[src/rtl/health_tracker.sv]
// Hit-point bookkeeping for the player and the NPC, with post-hit invulnerability
// counted in video frames and per-pixel health-bar flags for the color mapper.
module health_tracker #(
    parameter logic [6:0] MAX_HP        = 7'd100,
    parameter logic [6:0] HIT_DAMAGE    = 7'd10,
    parameter logic [5:0] INVULN_FRAMES = 6'd30,
    parameter logic [9:0] BAR_Y_TOP     = 10'd20,
    parameter logic [9:0] BAR_HEIGHT    = 10'd10,
    parameter logic [9:0] PLAYER_BAR_X  = 10'd20,
    parameter logic [9:0] NPC_BAR_X_END = 10'd619
) (
    input  logic       Clk,
    input  logic       Reset,
    input  logic       frame_clk,
    input  logic       Soft_Reset,
    input  logic       game_l,
    input  logic       Player_Hit,
    input  logic       NPC_Hit,
    input  logic [9:0] DrawX,
    input  logic [9:0] DrawY,
    output logic [6:0] Player_HP,
    output logic [6:0] NPC_HP,
    output logic       Player_Dead,
    output logic       NPC_Dead,
    output logic       is_player_bar,
    output logic       is_npc_bar
);

    // VS is asynchronous to Clk: two sync flops, then a history flop for edge detect.
    logic frame_sync1_reg, frame_sync2_reg, frame_hist_reg;
    logic frame_tick;

    always_ff @(posedge Clk or posedge Reset) begin
        if (Reset) begin
            frame_sync1_reg <= 1'b0;
            frame_sync2_reg <= 1'b0;
            frame_hist_reg  <= 1'b0;
        end else begin
            frame_sync1_reg <= frame_clk;
            frame_sync2_reg <= frame_sync1_reg;
            frame_hist_reg  <= frame_sync2_reg;
        end
    end

    assign frame_tick = frame_sync2_reg & ~frame_hist_reg;

    // Index 0 is the player, index 1 the NPC.
    logic [1:0] hit;
    logic [6:0] hp   [2];
    logic       dead [2];

    assign hit = {NPC_Hit, Player_Hit};

    genvar gi;
    generate
        for (gi = 0; gi < 2; gi++) begin : g_fighter
            logic [6:0] hp_reg, hp_next;
            logic [5:0] invuln_reg, invuln_next;
            logic       dead_reg;
            logic       accept;

            assign accept = hit[gi] & game_l & ~dead_reg & (invuln_reg == 6'd0) & ~Soft_Reset;

            always_comb begin
                hp_next     = hp_reg;
                invuln_next = invuln_reg;
                if (Soft_Reset) begin
                    hp_next     = MAX_HP;
                    invuln_next = 6'd0;
                end else if (accept) begin
                    hp_next     = (hp_reg > HIT_DAMAGE) ? hp_reg - HIT_DAMAGE : 7'd0;
                    invuln_next = INVULN_FRAMES;
                end else if (frame_tick && invuln_reg != 6'd0) begin
                    invuln_next = invuln_reg - 6'd1;
                end
            end

            always_ff @(posedge Clk or posedge Reset) begin
                if (Reset) begin
                    hp_reg     <= MAX_HP;
                    invuln_reg <= 6'd0;
                    dead_reg   <= 1'b0;
                end else begin
                    hp_reg     <= hp_next;
                    invuln_reg <= invuln_next;
                    dead_reg   <= (hp_next == 7'd0);
                end
            end

            assign hp[gi]   = hp_reg;
            assign dead[gi] = dead_reg;
        end
    endgenerate

    assign Player_HP   = hp[0];
    assign NPC_HP      = hp[1];
    assign Player_Dead = dead[0];
    assign NPC_Dead    = dead[1];

    // Bars are 2 pixels per HP; the NPC bar is anchored on its right edge.
    logic [9:0] player_width, npc_width, npc_left;
    logic       in_rows;

    assign player_width = {2'b00, hp[0], 1'b0};
    assign npc_width    = {2'b00, hp[1], 1'b0};
    assign npc_left     = NPC_BAR_X_END + 10'd1 - npc_width;
    assign in_rows      = (DrawY >= BAR_Y_TOP) && (DrawY < BAR_Y_TOP + BAR_HEIGHT);

    assign is_player_bar = in_rows && (DrawX >= PLAYER_BAR_X) &&
                           (DrawX < PLAYER_BAR_X + player_width);
    assign is_npc_bar    = in_rows && (hp[1] != 7'd0) &&
                           (DrawX >= npc_left) && (DrawX <= NPC_BAR_X_END);

endmodule

[config.mk]
export PLATFORM = ihp-sg13g2
export DESIGN_NAME = health_tracker
export DESIGN_NICKNAME = d
export VERILOG_FILES = /design/src/rtl/health_tracker.sv
export SDC_FILE = /design/constraint.sdc
export NUM_CORES = 1
export LEC_CHECK = 0
export ABC_AREA = 1
export BUFFER_PORTS_ARGS = -buffer_cell sg13g2_buf_1
export CAP_MARGIN = 5
export CORE_ASPECT_RATIO = 0.7
export CORE_MARGIN = 20
export CORE_UTILIZATION = 50
export CTS_BUF_LIST = sg13g2_buf_2
export DETAILED_ROUTE_END_ITERATION = 12
export PLACE_DENSITY = 0.86
export SLEW_MARGIN = 20
export SYNTH_ARGS = -nofsm -noshare
export SYNTH_HDL_FRONTEND = slang
export SYNTH_SLANG_ARGS = --single-unit
[constraint.sdc]
create_clock -name Clk -period 2.68 [get_ports Clk]
set_input_delay 0.402 -clock Clk [delete_from_list [all_inputs] [get_ports Clk]]
set_output_delay 0.402 -clock Clk [all_outputs]
set_load 0.03 [all_outputs]
[ihp-sg13g2_excerpts/config.mk]
# From ihp-sg13g2/config.mk (excerpt)
# A value set with ?= is a default, which the design's own settings replace.
export DONT_USE_CELLS += \
sg13g2_lgcp_1 \
sg13g2_sighold \
sg13g2_slgcp_1 \
sg13g2_dfrbp_2
export IO_PLACER_V ?= Metal2
export IO_PLACER_H ?= Metal3
export CORE_MARGIN ?= 17.5
export PLACE_DENSITY ?= 0.65
export MIN_ROUTING_LAYER    ?= Metal2
export MAX_ROUTING_LAYER    ?= Metal5
[ihp-sg13g2_excerpts/tech.lef]
# From ihp-sg13g2/lef/sg13g2_tech.lef (excerpt)
LAYER Metal2
  TYPE ROUTING ;
  DIRECTION VERTICAL ;
  PITCH 0.48 ;
  WIDTH 0.20 ;
END Metal2
LAYER Metal3
  TYPE ROUTING ;
  DIRECTION HORIZONTAL ;
  PITCH 0.42 ;
  WIDTH 0.20 ;
END Metal3
LAYER Metal4
  TYPE ROUTING ;
  DIRECTION VERTICAL ;
  PITCH 0.48 ;
  WIDTH 0.20 ;
END Metal4
LAYER Metal5
  TYPE ROUTING ;
  DIRECTION HORIZONTAL ;
  PITCH 0.42 ;
  WIDTH 0.20 ;
END Metal5
# From ihp-sg13g2/lef/sg13g2_stdcell.lef (excerpt)
SITE CoreSite
  CLASS CORE ;
  SIZE 0.48 BY 3.78 ;
END CoreSite
[ihp-sg13g2_excerpts/setRC.tcl]
# From ihp-sg13g2/setRC.tcl (excerpt)
# Resistance in kohm and capacitance in pF, per um of wire. Final timing uses extracted values instead.
set_layer_rc -layer Metal2 -resistance 2.53519E-03 -capacitance 1.69121E-04
set_layer_rc -layer Metal3 -resistance 1.54329E-03 -capacitance 1.82832E-04
set_layer_rc -layer Metal4 -resistance 6.31424E-04 -capacitance 1.66454E-04
set_layer_rc -layer Metal5 -resistance 6.84051E-04 -capacitance 8.57431E-05
set_wire_rc -signal -resistance 2.07259E-03 -capacitance 1.73072E-04
set_wire_rc -clock -resistance 2.48603E-03 -capacitance 1.44812E-04
[ihp-sg13g2_excerpts/cells.lib]
/* An excerpt, not the whole library; the values are those that the flow read. Cells: for some kinds
   of gate, the type with the most instances after synthesis of the first run. It also covers part
   of the worst setup path after layout of the first run. Some of that path's arcs have their delay
   table, in full. Further tables are examples, with their first few index points only. Other cells,
   attributes and tables are omitted. */
/* ihp-sg13g2/lib/sg13g2_stdcell_typ_1p20V_25C.lib */
library (sg13g2_stdcell_typ_1p20V_25C) {
  delay_model : table_lookup;
  capacitive_load_unit (1,pf);
  leakage_power_unit : "1pW";
  time_unit : "1ns";
  voltage_unit : "1V";
  nom_temperature : 25;
  nom_voltage : 1.2;
  operating_conditions (sg13g2_stdcell_typ_1p20V_25C) {
    process : 1;
    temperature : 25;
    voltage : 1.2;
  }
  power_lut_template (POWER_7x7ds1) {
    variable_1 : input_transition_time;
    variable_2 : total_output_net_capacitance;
  }
  lu_table_template (TIMING_DELAY_7x7ds1) {
    variable_1 : input_net_transition;
    variable_2 : total_output_net_capacitance;
  }
  power_lut_template (passive_POWER_7x1ds1) {
    variable_1 : input_transition_time;
  }
  cell (sg13g2_buf_1) {
    area : 7.2576;
    pin (X) {
      direction : "output";
      function : "A";
      max_capacitance : 0.3;
      timing () {
        related_pin : "A";
        timing_sense : positive_unate;
        timing_type : combinational;
        cell_fall (TIMING_DELAY_7x7ds1) {
          index_1 ("0.0186, 0.0966, 0.174, 0.3294, 0.6408, 1.263, 2.5074");
          index_2 ("0.001, 0.0234, 0.039, 0.0648, 0.108, 0.18, 0.3");
          values ( \
            "0.0526983, 0.107891, 0.142774, 0.200168, 0.296146, 0.455843, 0.722237", \
            "0.0854813, 0.142136, 0.177085, 0.234525, 0.330515, 0.491617, 0.756459", \
            "0.105421, 0.163464, 0.198522, 0.256115, 0.352066, 0.511884, 0.778005", \
            "0.132725, 0.194589, 0.229552, 0.287209, 0.383192, 0.54323, 0.809102", \
            "0.16867, 0.237272, 0.27227, 0.32979, 0.425438, 0.585066, 0.851331", \
            "0.212305, 0.292907, 0.329177, 0.387075, 0.482603, 0.641712, 0.908017", \
            "0.262584, 0.362418, 0.402889, 0.463657, 0.559591, 0.719389, 0.985341" \
          );
        }
      }
    }
    pin (A) {
      direction : "input";
      capacitance : 0.00226339;
    }
  }
  cell (sg13g2_dfrbpq_1) {
    area : 48.9888;
    cell_leakage_power : 510.516;
    pin (Q) {
      direction : "output";
      function : "IQ";
      max_capacitance : 0.3;
      timing () {
        related_pin : "CLK";
        timing_sense : non_unate;
        timing_type : rising_edge;
        cell_rise (TIMING_DELAY_7x7ds1) {
          index_1 ("0.0186, 0.0966, 0.174, 0.3294, 0.6408, 1.263, 2.5074");
          index_2 ("0.001, 0.0234, 0.039, 0.0648, 0.108, 0.18, 0.3");
          values ( \
            "0.156312, 0.221556, 0.264872, 0.336742, 0.456284, 0.655461, 0.98727", \
            "0.193883, 0.259702, 0.303134, 0.374646, 0.494267, 0.693571, 1.02603", \
            "0.219552, 0.28525, 0.328671, 0.400172, 0.519756, 0.718981, 1.05283", \
            "0.258003, 0.323679, 0.367198, 0.438686, 0.558207, 0.75734, 1.0894", \
            "0.313349, 0.378983, 0.422406, 0.494019, 0.613563, 0.812697, 1.14462", \
            "0.389671, 0.455303, 0.498808, 0.570266, 0.689911, 0.889149, 1.22102", \
            "0.492522, 0.55849, 0.601935, 0.673454, 0.793027, 0.992345, 1.32417" \
          );
        }
      }
    }
    pin (CLK) {
      direction : "input";
      capacitance : 0.00276968;
      internal_power () {
        rise_power (passive_POWER_7x1ds1) {
          index_1 ("0.0186, 0.0966, 0.174");
          values ( \
            "0.0110468, 0.0106605, 0.0106869" \
          );
        }
      }
    }
    pin (D) {
      direction : "input";
      capacitance : 0.00141962;
    }
    pin (RESET_B) {
      direction : "input";
      capacitance : 0.00508666;
    }
    ff (IQ,IQN) {
      clear : "RESET_B'";
      clocked_on : "CLK";
      next_state : "D";
    }
  }
  cell (sg13g2_inv_1) {
    area : 5.4432;
    cell_leakage_power : 63.0032;
    pin (Y) {
      direction : "output";
      function : "!(A)";
      max_capacitance : 0.3;
    }
    pin (A) {
      direction : "input";
      capacitance : 0.00286745;
    }
  }
  cell (sg13g2_nand2_1) {
    area : 7.2576;
    cell_leakage_power : 81.2456;
    pin (Y) {
      direction : "output";
      function : "!(A*B)";
      max_capacitance : 0.3;
      internal_power () {
        related_pin : "B";
        rise_power (POWER_7x7ds1) {
          index_1 ("0.0186, 0.0966");
          index_2 ("0.001, 0.0234, 0.039");
          values ( \
            "0.00191815, 0.00206323, 0.00203896", \
            "0.00176814, 0.00192937, 0.00193448" \
          );
        }
      }
    }
    pin (A) {
      direction : "input";
      capacitance : 0.00288593;
    }
    pin (B) {
      direction : "input";
      capacitance : 0.00297812;
    }
  }
  cell (sg13g2_nand3_1) {
    area : 9.072;
    pin (Y) {
      direction : "output";
      function : "!(A*B*C)";
      max_capacitance : 0.3;
      timing () {
        related_pin : "B";
        timing_sense : negative_unate;
        timing_type : combinational;
        cell_fall (TIMING_DELAY_7x7ds1) {
          index_1 ("0.0186, 0.0966, 0.174, 0.3294, 0.6408, 1.263, 2.5074");
          index_2 ("0.001, 0.0234, 0.039, 0.0648, 0.108, 0.18, 0.3");
          values ( \
            "0.0533148, 0.188643, 0.281644, 0.435409, 0.692412, 1.12095, 1.83511", \
            "0.0793009, 0.223065, 0.316535, 0.470481, 0.727995, 1.15692, 1.87092", \
            "0.0964369, 0.254611, 0.349713, 0.504202, 0.761771, 1.19054, 1.9057", \
            "0.119542, 0.308527, 0.411013, 0.569884, 0.82877, 1.25777, 1.97299", \
            "0.151558, 0.395689, 0.514605, 0.689952, 0.960926, 1.39386, 2.10871", \
            "0.19783, 0.52577, 0.675432, 0.886294, 1.19177, 1.65365, 2.38264", \
            "0.268195, 0.709684, 0.911292, 1.18024, 1.55747, 2.09096, 2.88425" \
          );
        }
      }
    }
    pin (A) {
      direction : "input";
      capacitance : 0.00287977;
    }
    pin (B) {
      direction : "input";
      capacitance : 0.00300949;
    }
    pin (C) {
      direction : "input";
      capacitance : 0.00297917;
    }
  }
  cell (sg13g2_nor2_1) {
    area : 7.2576;
    cell_leakage_power : 82.9235;
    pin (Y) {
      direction : "output";
      function : "!(A+B)";
      max_capacitance : 0.3;
    }
    pin (A) {
      direction : "input";
      capacitance : 0.00304068;
    }
    pin (B) {
      direction : "input";
      capacitance : 0.00291906;
    }
  }
}
== Use of the excerpt's cells after synthesis of the first run ==
Cells by type
  nand2_1: number 48, total area 348.4 µm²
  inv_1: number 45, total area 244.9 µm²
  nor2_1: number 32, total area 232.2 µm²
  dfrbpq_1: number 31, total area 1518.7 µm²
  nand3_1: number 22, total area 199.6 µm²
  buf_1: number 1, total area 7.3 µm²
  other types (21): number 108, total area 1121.3 µm²
  total: number 287, total area 3672.3 µm²

== Slew, load and delay along the final worst setup path of the first run ==
Loads are pin plus wire capacitance. Wire resistance can move a delay away from a plain table lookup.
Start of the path
  path type: register to output
  clock arrival at the launching flip-flop: 0.2178 ns
Arc by arc
  dfrbpq_1: arc CLK to Q, transitions rise to rise, wire delay to the input 0.0000 ns, input transition 0.0454 ns, load capacitance 0.0336 pF, cell delay 0.2626 ns
  nand3_1: arc B to Y, transitions rise to fall, wire delay to the input 0.0006 ns, input transition 0.1416 ns, load capacitance 0.0228 pF, cell delay 0.2372 ns
  nand2_1: arc A to Y, transitions fall to rise, wire delay to the input 0.0003 ns, input transition 0.2119 ns, load capacitance 0.0173 pF, cell delay 0.1437 ns
  nand3_1: arc A to Y, transitions rise to fall, wire delay to the input 0.0002 ns, input transition 0.1188 ns, load capacitance 0.0069 pF, cell delay 0.1142 ns
  nand2_1: arc A to Y, transitions fall to rise, wire delay to the input 0.0000 ns, input transition 0.0954 ns, load capacitance 0.0120 pF, cell delay 0.0852 ns
  nand2_1: arc A to Y, transitions rise to fall, wire delay to the input 0.0000 ns, input transition 0.0695 ns, load capacitance 0.0077 pF, cell delay 0.0768 ns
  a21oi_1: arc A1 to Y, transitions fall to rise, wire delay to the input 0.0000 ns, input transition 0.0616 ns, load capacitance 0.0036 pF, cell delay 0.0766 ns
  nand2_1: arc B to Y, transitions rise to fall, wire delay to the input 0.0000 ns, input transition 0.0607 ns, load capacitance 0.0045 pF, cell delay 0.0640 ns
  nand2_1: arc A to Y, transitions fall to rise, wire delay to the input 0.0000 ns, input transition 0.0406 ns, load capacitance 0.0038 pF, cell delay 0.0375 ns
  a21oi_1: arc A1 to Y, transitions rise to fall, wire delay to the input 0.0000 ns, input transition 0.0305 ns, load capacitance 0.0027 pF, cell delay 0.0513 ns
  buf_1: arc A to X, transitions fall to fall, wire delay to the input 0.0000 ns, input transition 0.0428 ns, load capacitance 0.0324 pF, cell delay 0.1384 ns
End of the path
  arrival: 1.5071 ns
  required time: 2.2780 ns
  setup slack: 0.7709 ns

==> results of run 1 <==
-- per-stage QoR --
step | cell area, um^2 | total power, mW
after detailed placement | 4010 | 1.27
after floorplan | 3670 | 1.16
final | 4100 | 1.43
after CTS | 4100 | 1.44
after global routing | 4100 | 1.53
after global placement | 4010 | 1.25
-- per-layer routing --
metal   up-vias  GRT usage (%)  part of all wire, %
Metal2      888           14.6                   52
Metal1     1068              -                    -
Metal5        -              0                    0
Metal4        0              0                  2.6
Metal3       38           10.8                   45
-- cell usage in the layout (no fill, tap or decap), drive strengths merged --
cell / synthesis / layout
buf: 3 / 60
nand2: 49 / 49
inv: 46 / 47
nor2: 33 / 33
dfrbpq: 31 / 31
a21oi: 25 / 25
nand3: 22 / 22
nor3: 18 / 18
o21ai: 17 / 17
xnor2: 11 / 11
nand2b: 11 / 11
nand4: 6 / 6
nand3b: 3 / 3
a21o: 3 / 3
nor2b: 3 / 3
and3: 2 / 2
xor2: 1 / 1
a22oi: 1 / 1
or2: 1 / 1
a221oi: 1 / 1
-- how the worst max path moves through the flow --
stage	startpoint	end	slack, ns	cells past startpoint
2_1_floorplan	NPC_HP[2]$_DFF_PP1_	is_npc_bar	1.09	11
3_3_place_gp	DrawX[2]	is_npc_bar	1.05	12
3_5_place_dp	NPC_HP[1]$_DFF_PP0_	is_npc_bar	1.00	10
4_1_cts	NPC_HP[1]$_DFF_PP0_	is_npc_bar	0.74	10
5_1_grt	NPC_HP[1]$_DFF_PP0_	is_npc_bar	0.53	10
6_report	NPC_HP[1]$_DFF_PP0_	is_npc_bar	0.77	10
-- synthesized netlist by cell type --
cell,n
inv_4,1
nor3_2,1
nand2b_1,9
or2_1,1
nand2_1,48
nand2b_2,2
nor2b_1,3
nor2_2,1
o21ai_1,17
nand3b_1,3
xnor2_1,11
a21oi_1,25
dfrbpq_1,31
buf_4,1
a221oi_1,1
nor2_1,32
nand4_1,6
inv_1,45
buf_2,1
nand2_2,1
nor3_1,17
buf_1,1
a22oi_1,1
and3_1,2
a21o_1,3
nand3_1,22
xor2_1,1
-- cells by family after synthesis --
logic type / count (synthesis) / synth area share [%]
buffers and inverters: 49 / 7.81
AO/OA/AOI/OAI: 47 / 12.1
XOR/XNOR: 12 / 4.74
AND/OR/NAND/NOR: 148 / 34.0
flip-flops: 31 / 41.4
-- where the power goes --
part / internal [mW] / switching (mW)
Combinational: 0.176 / 0.289
Sequential: 0.750 / 0.0518
Clock: 0.0669 / 0.100
-- area by class of cell --
type,count,area [um^2]
clock inverters,1,5.44
repair buffers,51,370
inverters,46,256
flip-flops and latches,31,1520
clock buffers,9,81.6
multi-input cells,207,1870
fillers,424,2860
==> results_dict.tcl, run 1 <==
set metrics [dict create \
    cp.required_ns 2.28 \
    wl_per_cell_um 20.0 \
    drive_above_1_share_pct 4.35 \
    r2r_start "g_fighter[1].invuln_reg[1]$_DFFE_PP0P_" \
    status "finished clean" \
    route.detailed.drc 0 \
    syn2layout_area_growth_pct 11.6 \
    place_inst 335 \
    ys_ff_latch 31 \
    die_h_um 112 \
    layout_setup_ws_ns 0.771 \
    firstDrtPassIters 4 \
    leakage_nw 186 \
    min_to "frame_sync2_reg$_DFF_PP0_" \
    start_kind "register" \
    max-clock-path-buffers 2 \
    min_period_ns 1.91 \
    critPathKind "register to output port" \
    setup_viol 0 \
    worst_slew_pin_slew_ns 0.251 \
    num_rows 18 \
    vias 1994 \
    antenna_found_initial 0 \
    route.metal3.wl_mm 3.13 \
    crit_slowest_cell "dfrbpq_1" \
    worst_hold_slack_ns 0.200 \
    cts_setup_buffers 0 \
    yosysWarningCount 1 \
    clkSinkCount 31 \
    final_cells 345 \
    clock-root-buffer "buf_2" \
    min_path_cells 0 \
    fin_crit_sh_pct 71.2 \
    max_stage_delay_ns 0.26 \
    die_x_um 142 \
    fmax_mhz 524 \
    hp-class "register to register" \
    ant_nets 0 \
    largest_register_ffs 12 \
    io_pins 45 \
    final_core_util_pct 58.9 \
    cts_max_level 3 \
    nNetsFinal 373 \
    ys_types 27 \
    grt-ovfl-total 0 \
    drv_fanout 0 \
    cp.buffers_inverters 1 \
    yosys-top-cells-area "dfrbpq_1 (41%), nand2_1 (9.5%), inv_1 (6.7%)" \
    cts_buffers 9 \
    route.layer.metal2.wl_mm 3.58 \
    syn_inst 287 \
    grt_max_degree 9 \
    drt-vias-per-instance 5.78 \
    taps 0 \
    grt_pass1_wl_mm 11.1 \
    clkTransAtPathRegs_ns 0.05 \
    finalHoldViolations 0 \
    syn_area_per_cell_um2 12.8 \
    relSlewSlack_pct 90.0 \
    drt-total-wl_mm 6.89 \
    finalSetupTns_ns 0 \
    crit_chain "nand3_1, nand2_1, nand3_1, nand2_1, nand2_1, a21oi_1, nand2_1, nand2_1, a21oi_1, buf_1" \
    ir_drop_mv 4.47 \
    drtIter0Drc 116 \
    crit_top_cell "nand2_1" \
    synth_top_cell_area_share_pct 41.4 \
    rsz0062_at_grt "false" \
    io_buffers 42 \
    reg2reg_slack_ns 1.22 \
    yosysSeqAreaShare_pct 41.4 \
    core_mm2 0.00696 \
    clk_latency_ns 0.23 \
    grt_usage_pct 6.23 \
    synth.cell_area_mm2 0.00367 \
    ff2ff_path_depth 8 \
    dr_wl_metal4_um 176 \
    worstSetupEndpointType "output port" \
    powerDensity_mw_per_mm2 350 \
    start_util_pct 52.8 \
    cts_hold_buf 0 \
    cts_resized 0 \
    post-place-ws_ns 1.00 \
    finClkSkew_ns 0.0108 \
    max_cap_viol_count 0 \
    crit_family "simple AND/OR/NAND/NOR gates" \
    first_global_vias 1917 \
    r2r_end "g_fighter[1].invuln_reg[3]$_DFFE_PP0P_" \
    path_max_fanout 7 \
    place_congestion 0.499 \
    yosysTopAreaCell "dfrbpq_1" \
    cp.arrival_ns 1.51 \
    n_antenna_cell 0 \
    dp_hpwl_mm 5.73 \
    slew_violations 0 \
    cts_tree "built" \
    min_from "frame_sync1_reg$_DFF_PP0_" \
    die_area_mm2 0.0159 \
    syn_nets 314 \
]
No activity file was read; power rests on OpenSTA's default activity.
==> run 2: changes to the inputs <==
Settings changed: ABC_AREA 1 to 0, PLACE_DENSITY 0.86 to 0.89.
Clock period 2.68 ns to 1.75 ns, I/O delays scaled along.
==> results_dict.tcl, run 2 <==
set metrics [dict create \
    setup_viol 0 \
    yosysWarningCount 1 \
    drtIter0Drc 164 \
    worst_slew_pin_slew_ns 0.364 \
    clkSinkCount 31 \
    firstDrtPassIters 4 \
    final_cell_mix "buf_1 (62), nor2_1 (38), dfrbpq_1 (28), o21ai_1 (25), inv_1 (22)" \
    min_period_ns 1.72 \
    io_buffers 42 \
    die_area_mm2 0.0162 \
    finalSetupTns_ns 0 \
    relSlewSlack_pct 85.5 \
    die_x_um 144 \
    cts_hold_buf 0 \
    cts_buffers 9 \
    ir_drop_mv 4.90 \
    drv_fanout 0 \
    grt-ovfl-total 0 \
    fin_crit_sh_pct 98.0 \
    layout_commonest_cell "buf_1" \
    largest_register_ffs 12 \
    taps 0 \
    clock-root-buffer "buf_2" \
    cp.arrival_ns 1.45 \
    max_stage_delay_ns 0.21 \
    ff2ff_path_depth 7 \
    syn_nets 294 \
    status "finished clean" \
    dp_hpwl_mm 6.04 \
    synth_xor_area_share_pct 3.85 \
    synth_top_cell_area_share_pct 40.3 \
    start_util_pct 53.7 \
    crit_slowest_cell "dfrbpq_2" \
    clk_latency_ns 0.24 \
    n_fill_cell 403 \
    yosysTopAreaCell "dfrbpq_1" \
    leakage_nw 185 \
    cts_tree "built" \
    cts_max_level 3 \
    yosysSeqAreaShare_pct 40.3 \
    slew_violations 0 \
    final_core_util_pct 60.7 \
    critPathKind "register to output port" \
    drt-total-wl_mm 7.62 \
    synth.cell_area_mm2 0.00377 \
    syn_area_per_cell_um2 14.1 \
    finClkSkew_ns 0.00373 \
    r2r_end "Player_Dead$_DFF_PP0_" \
    finalPower_mw 2.28 \
    yosys-top-cells-area "dfrbpq_1 (40%), nor2_1 (7.5%), o21ai_1 (6.0%)" \
    num_rows 18 \
    syn2layout_area_growth_pct 13.1 \
    route.detailed.drc 0 \
    synth_flop_cell "dfrbpq_1" \
    vias 2050 \
    synth_simple_gate_area_share_pct 32.9 \
    place_area_mm2 0.00409 \
    max-clock-path-buffers 2 \
    powerDensity_mw_per_mm2 535 \
    startpoint "NPC_HP[0]$_DFF_PP0_" \
    wl_per_cell_um 22.8 \
    grt_max_degree 9 \
    drt-vias-per-instance 6.14 \
    hp-class "input pin to register" \
    r2r_start "g_fighter[0].invuln_reg[0]$_DFFE_PP0P_" \
    die_h_um 113 \
    grt_usage_pct 6.70 \
    n_antenna_cell 0 \
    max_cap_viol_count 0 \
    rsz0062_at_grt "true" \
    yosys-mux-area-fraction_pct 0.482 \
    crit_end "is_npc_bar" \
    ys_ff_latch 31 \
    ant_nets 0 \
    io_pins 45 \
    start_kind "register" \
    syn_inst 267 \
    synth_compound_area_share_pct 16.7 \
    core_mm2 0.00702 \
    fmax_mhz 583 \
    nNetsFinal 362 \
    clkTransAtPathRegs_ns 0.05 \
    synth_common_cells "nor2_1 (39), dfrbpq_1 (31), o21ai_1 (25), a21oi_1 (21), inv_1 (21)" \
    reg2reg_slack_ns 0.23 \
    grt_pass1_wl_mm 12.3 \
    synthMostInstantiatedCell "nor2_1" \
    crit_chain "nand3_1, a221oi_1, or3_1, nand4_1, nand4_1, nand4_1, a21oi_1, buf_2" \
    synth_comb_area_leader "simple AND/OR/NAND/NOR gates" \
    place_congestion 0.490 \
    cp.required_ns 1.49 \
    path_max_fanout 6 \
    antenna_found_initial 0 \
    finalHoldViolations 0 \
    ys_types 32 \
    first_global_vias 2053 \
    crit_top_cell "nand4_1" \
    drive_above_1_share_pct 8.08 \
    post-route-cell-area_mm2 0.00426 \
    worstSetupEndpointType "output port" \
]
## run 2: cell count changes after synthesis, sizes merged, moves of 5 or more
cell   change
nand3     -10
a22oi      +7
inv       -24
o21ai      +8
buf        +5
and2       +5
nand2     -35
nor2       +8
nor4      +10
nor3       -5
## run 2: critical path, delay by kind of cell (launching register included)
family                 cells  cell delay (ns)
buffers and inverters      1             0.13
and+or+nand+nor            5             0.63
DFF                        1             0.21
AOI/OAI and AO/OA          2             0.23
## run 2: worst min-delay path by stage
stage | slack, ns | to | cells past startpoint | startpoint
4_1_cts | 0.09 | frame_sync1_reg$_DFF_PP0_ | 1 | frame_clk
3_3_place_gp | 0.18 | frame_sync2_reg$_DFF_PP0_ | 0 | frame_sync1_reg$_DFF_PP0_
6_report | 0.1 | frame_sync1_reg$_DFF_PP0_ | 1 | frame_clk
3_5_place_dp | 0.19 | frame_sync2_reg$_DFF_PP0_ | 0 | frame_sync1_reg$_DFF_PP0_
2_1_floorplan | 0.18 | frame_sync2_reg$_DFF_PP0_ | 0 | frame_sync1_reg$_DFF_PP0_
5_1_grt | 0.07 | frame_sync1_reg$_DFF_PP0_ | 1 | frame_clk
## run 2: cell type report
cell class | instances | area (um^2) | share of cell area [%]
multi-input combinational | 206 | 2050 | 48.2
clock inverter | 1 | 5.44 | 0.128
timing repair buffer | 65 | 477 | 11.2
clock buffer | 9 | 81.6 | 1.91
sequential | 31 | 1520 | 35.7
inverter | 22 | 122 | 2.85
## run 2: logic make-up after synthesis
kind of cell              after synthesis
and+or+nand+nor                       132
AOI/OAI and AO/OA                      63
DFF                                    31
buffers and inverters                  30
xor gates and xnor gates               10
muxes                                   1
## run 2: per-stage QoR
stage          hold slack, ns  setup WS (ns)  cells
2_1_floorplan           0.184          0.184    267
3_3_place_gp            0.184         0.0905    316
3_5_place_dp            0.188         0.0308    316
4_1_cts                0.0886         0.0214    329
5_1_grt                0.0659        -0.0876    334
6_report               0.0982         0.0347    334
## run 2: report_power, final
part / switching [mW] / internal, mW
Clock: 0.152 / 0.102
Sequential: 0.116 / 1.16
Combinational: 0.443 / 0.308
Total: 0.712 / 1.57
## run 2: metal layers
metal   vias to the layer above  share of wire [%]  global-route usage [%]  wire (um)
Metal5                        -                  0                       0          0
Metal4                        0                1.6                       0        123
Metal3                       37                 43                    10.8       3300
Metal2                      913                 55                    16.6       4200
Metal1                     1100                  -                       -          -
## run 2: what timing repair did
item,CTS,global route
pin swaps,2,9
endpoints found under the setup margin,1,2
setup buffers,3,5
resized for setup,5,4
==> run 3: changes to the inputs <==
Settings changed: PLACE_DENSITY 0.89 to 0.77.
==> results_dict.tcl, run 3 (same netlist as run 2, synthesis figures left out) <==
set metrics [dict create \
    route.metal3.wl_mm 3.51 \
    n_antenna_cell 0 \
    nNetsFinal 364 \
    ir_drop_mv 5.81 \
    drtIter0Drc 128 \
    start_util_pct 53.7 \
    drt-vias-per-instance 6.24 \
    min_period_ns 1.74 \
    worst_slew_pin_slew_ns 0.369 \
    path_max_fanout 6 \
    taps 0 \
    die_area_mm2 0.0162 \
    drive_above_1_share_pct 7.74 \
    status "finished clean" \
    route.detailed.drc 0 \
    cts_tree "built" \
    rsz0062_at_grt "true" \
    dp_hpwl_mm 6.27 \
    crit_slowest_cell "dfrbpq_2" \
    cp.arrival_ns 1.48 \
    finalPower_mw 2.28 \
    wl_per_cell_um 23.3 \
    relSlewSlack_pct 85.3 \
    place_congestion 0.490 \
    finClkSkew_ns 0.00752 \
    die_x_um 144 \
    core_mm2 0.00702 \
    min_from "frame_clk" \
    max-clock-path-buffers 2 \
    cp.required_ns 1.49 \
    crit_family "simple AND/OR/NAND/NOR gates" \
    final_cells 336 \
    ant_nets 0 \
    drv_fanout 0 \
    grt_max_degree 9 \
    cts_buffers 9 \
    powerDensity_mw_per_mm2 532 \
    n_fill_cell 397 \
    hp-class "input pin to register" \
    slew_violations 0 \
    crit_chain "buf_8, a221oi_1, or3_1, buf_1, o21ai_1, nand3_1, nand4_1, a21oi_1, buf_2" \
    grt_pass1_wl_mm 12.5 \
    syn2layout_area_growth_pct 13.6 \
    max_cap_viol_count 0 \
    drt-total-wl_mm 7.83 \
    clk_latency_ns 0.23 \
    dr_wl_metal4_um 235 \
    fmax_mhz 575 \
    leakage_nw 184 \
    clkSinkCount 31 \
    cp.buffers_inverters 3 \
    route.layer.metal2.wl_mm 4.09 \
    max_stage_delay_ns 0.22 \
    finalHoldViolations 0 \
    antenna_found_initial 0 \
    cts_hold_buf 0 \
    min_to "frame_sync1_reg$_DFF_PP0_" \
    grt-ovfl-total 0 \
    io_buffers 42 \
    layout_commonest_cell "buf_1" \
    clock-root-buffer "buf_2" \
    io_pins 45 \
    grt_usage_pct 6.86 \
    clkTransAtPathRegs_ns 0.05 \
    worstSetupEndpointType "output port" \
    num_rows 18 \
    first_global_vias 2034 \
    reg2reg_slack_ns 0.22 \
    ff2ff_path_depth 7 \
    r2r_start "g_fighter[0].invuln_reg[0]$_DFFE_PP0P_" \
    final_cell_mix "buf_1 (64), nor2_1 (37), dfrbpq_1 (28), o21ai_1 (25), inv_1 (22)" \
    critPathKind "register to output port" \
    firstDrtPassIters 4 \
    vias 2095 \
    die_h_um 113 \
    place_inst 318 \
    top_layer_used "Metal4" \
    r2r_end "Player_Dead$_DFF_PP0_" \
    min_path_cells 1 \
    cts_max_level 3 \
    largest_register_ffs 12 \
    setup_viol 0 \
    start_kind "register" \
    fin_crit_sh_pct 99.3 \
]
run 3: worst max-delay path by stage:
stage                                   start         end  slack (ns)  cells after the start
after floorplan           NPC_HP[1]$_DFF_PP0_  is_npc_bar        0.18                      8
after global placement               DrawX[2]  is_npc_bar        0.08                      9
after detailed placement             DrawX[2]  is_npc_bar       0.009                      9
after CTS                 NPC_HP[0]$_DFF_PP0_  is_npc_bar        0.01                      9
after global routing      NPC_HP[0]$_DFF_PP0_  is_npc_bar       -0.09                      9
final                     NPC_HP[0]$_DFF_PP0_  is_npc_bar        0.01                      9
run 3: metal layers:
| metal | GRT usage (%) | vias to the layer above |
|---|---|---|
| Metal2 | 16.8 | 939 |
| Metal4 | 0 | 0 |
| Metal1 | - | 1105 |
| Metal5 | 0 | - |
| Metal3 | 11.2 | 51 |
run 3: cell type report:
cell class | instances | area (um^2) | share of cell area [%]
clock buffers | 9 | 81.6 | 1.91
clock inverters | 1 | 5.44 | 0.127
inverters | 22 | 122 | 2.84
multi-input cells | 206 | 2040 | 47.7
flip-flops and latches | 31 | 1520 | 35.6
repair buffers | 67 | 506 | 11.8
run 3: through the flow:
stage	hold WS, ns	utilization, %	cell area (um^2)	setup slack, ns	TNS (ns)
2_1_floorplan	0.184	-	3770	0.184	0
3_3_place_gp	0.186	58.4	4100	0.0775	0
3_5_place_dp	0.186	58.4	4100	0.00863	0
4_1_cts	0.0956	60.1	4220	0.0110	0
5_1_grt	0.0762	61.0	4280	-0.0875	-0.0875
6_report	0.111	61.0	4280	0.0114	0
run 3: timing repair:
action | in CTS | in global routing
pin swaps | 3 | 11
resized for setup | 4 | 5
endpoints found under the setup margin | 1 | 2
setup buffers | 3 | 5
run 3: power breakdown:
| part | total (mW) | switching [mW] | internal (mW) |
|---|---|---|---|
| logic | 0.752 | 0.442 | 0.310 |
| registers | 1.28 | 0.116 | 1.16 |
| clock network | 0.249 | 0.147 | 0.102 |
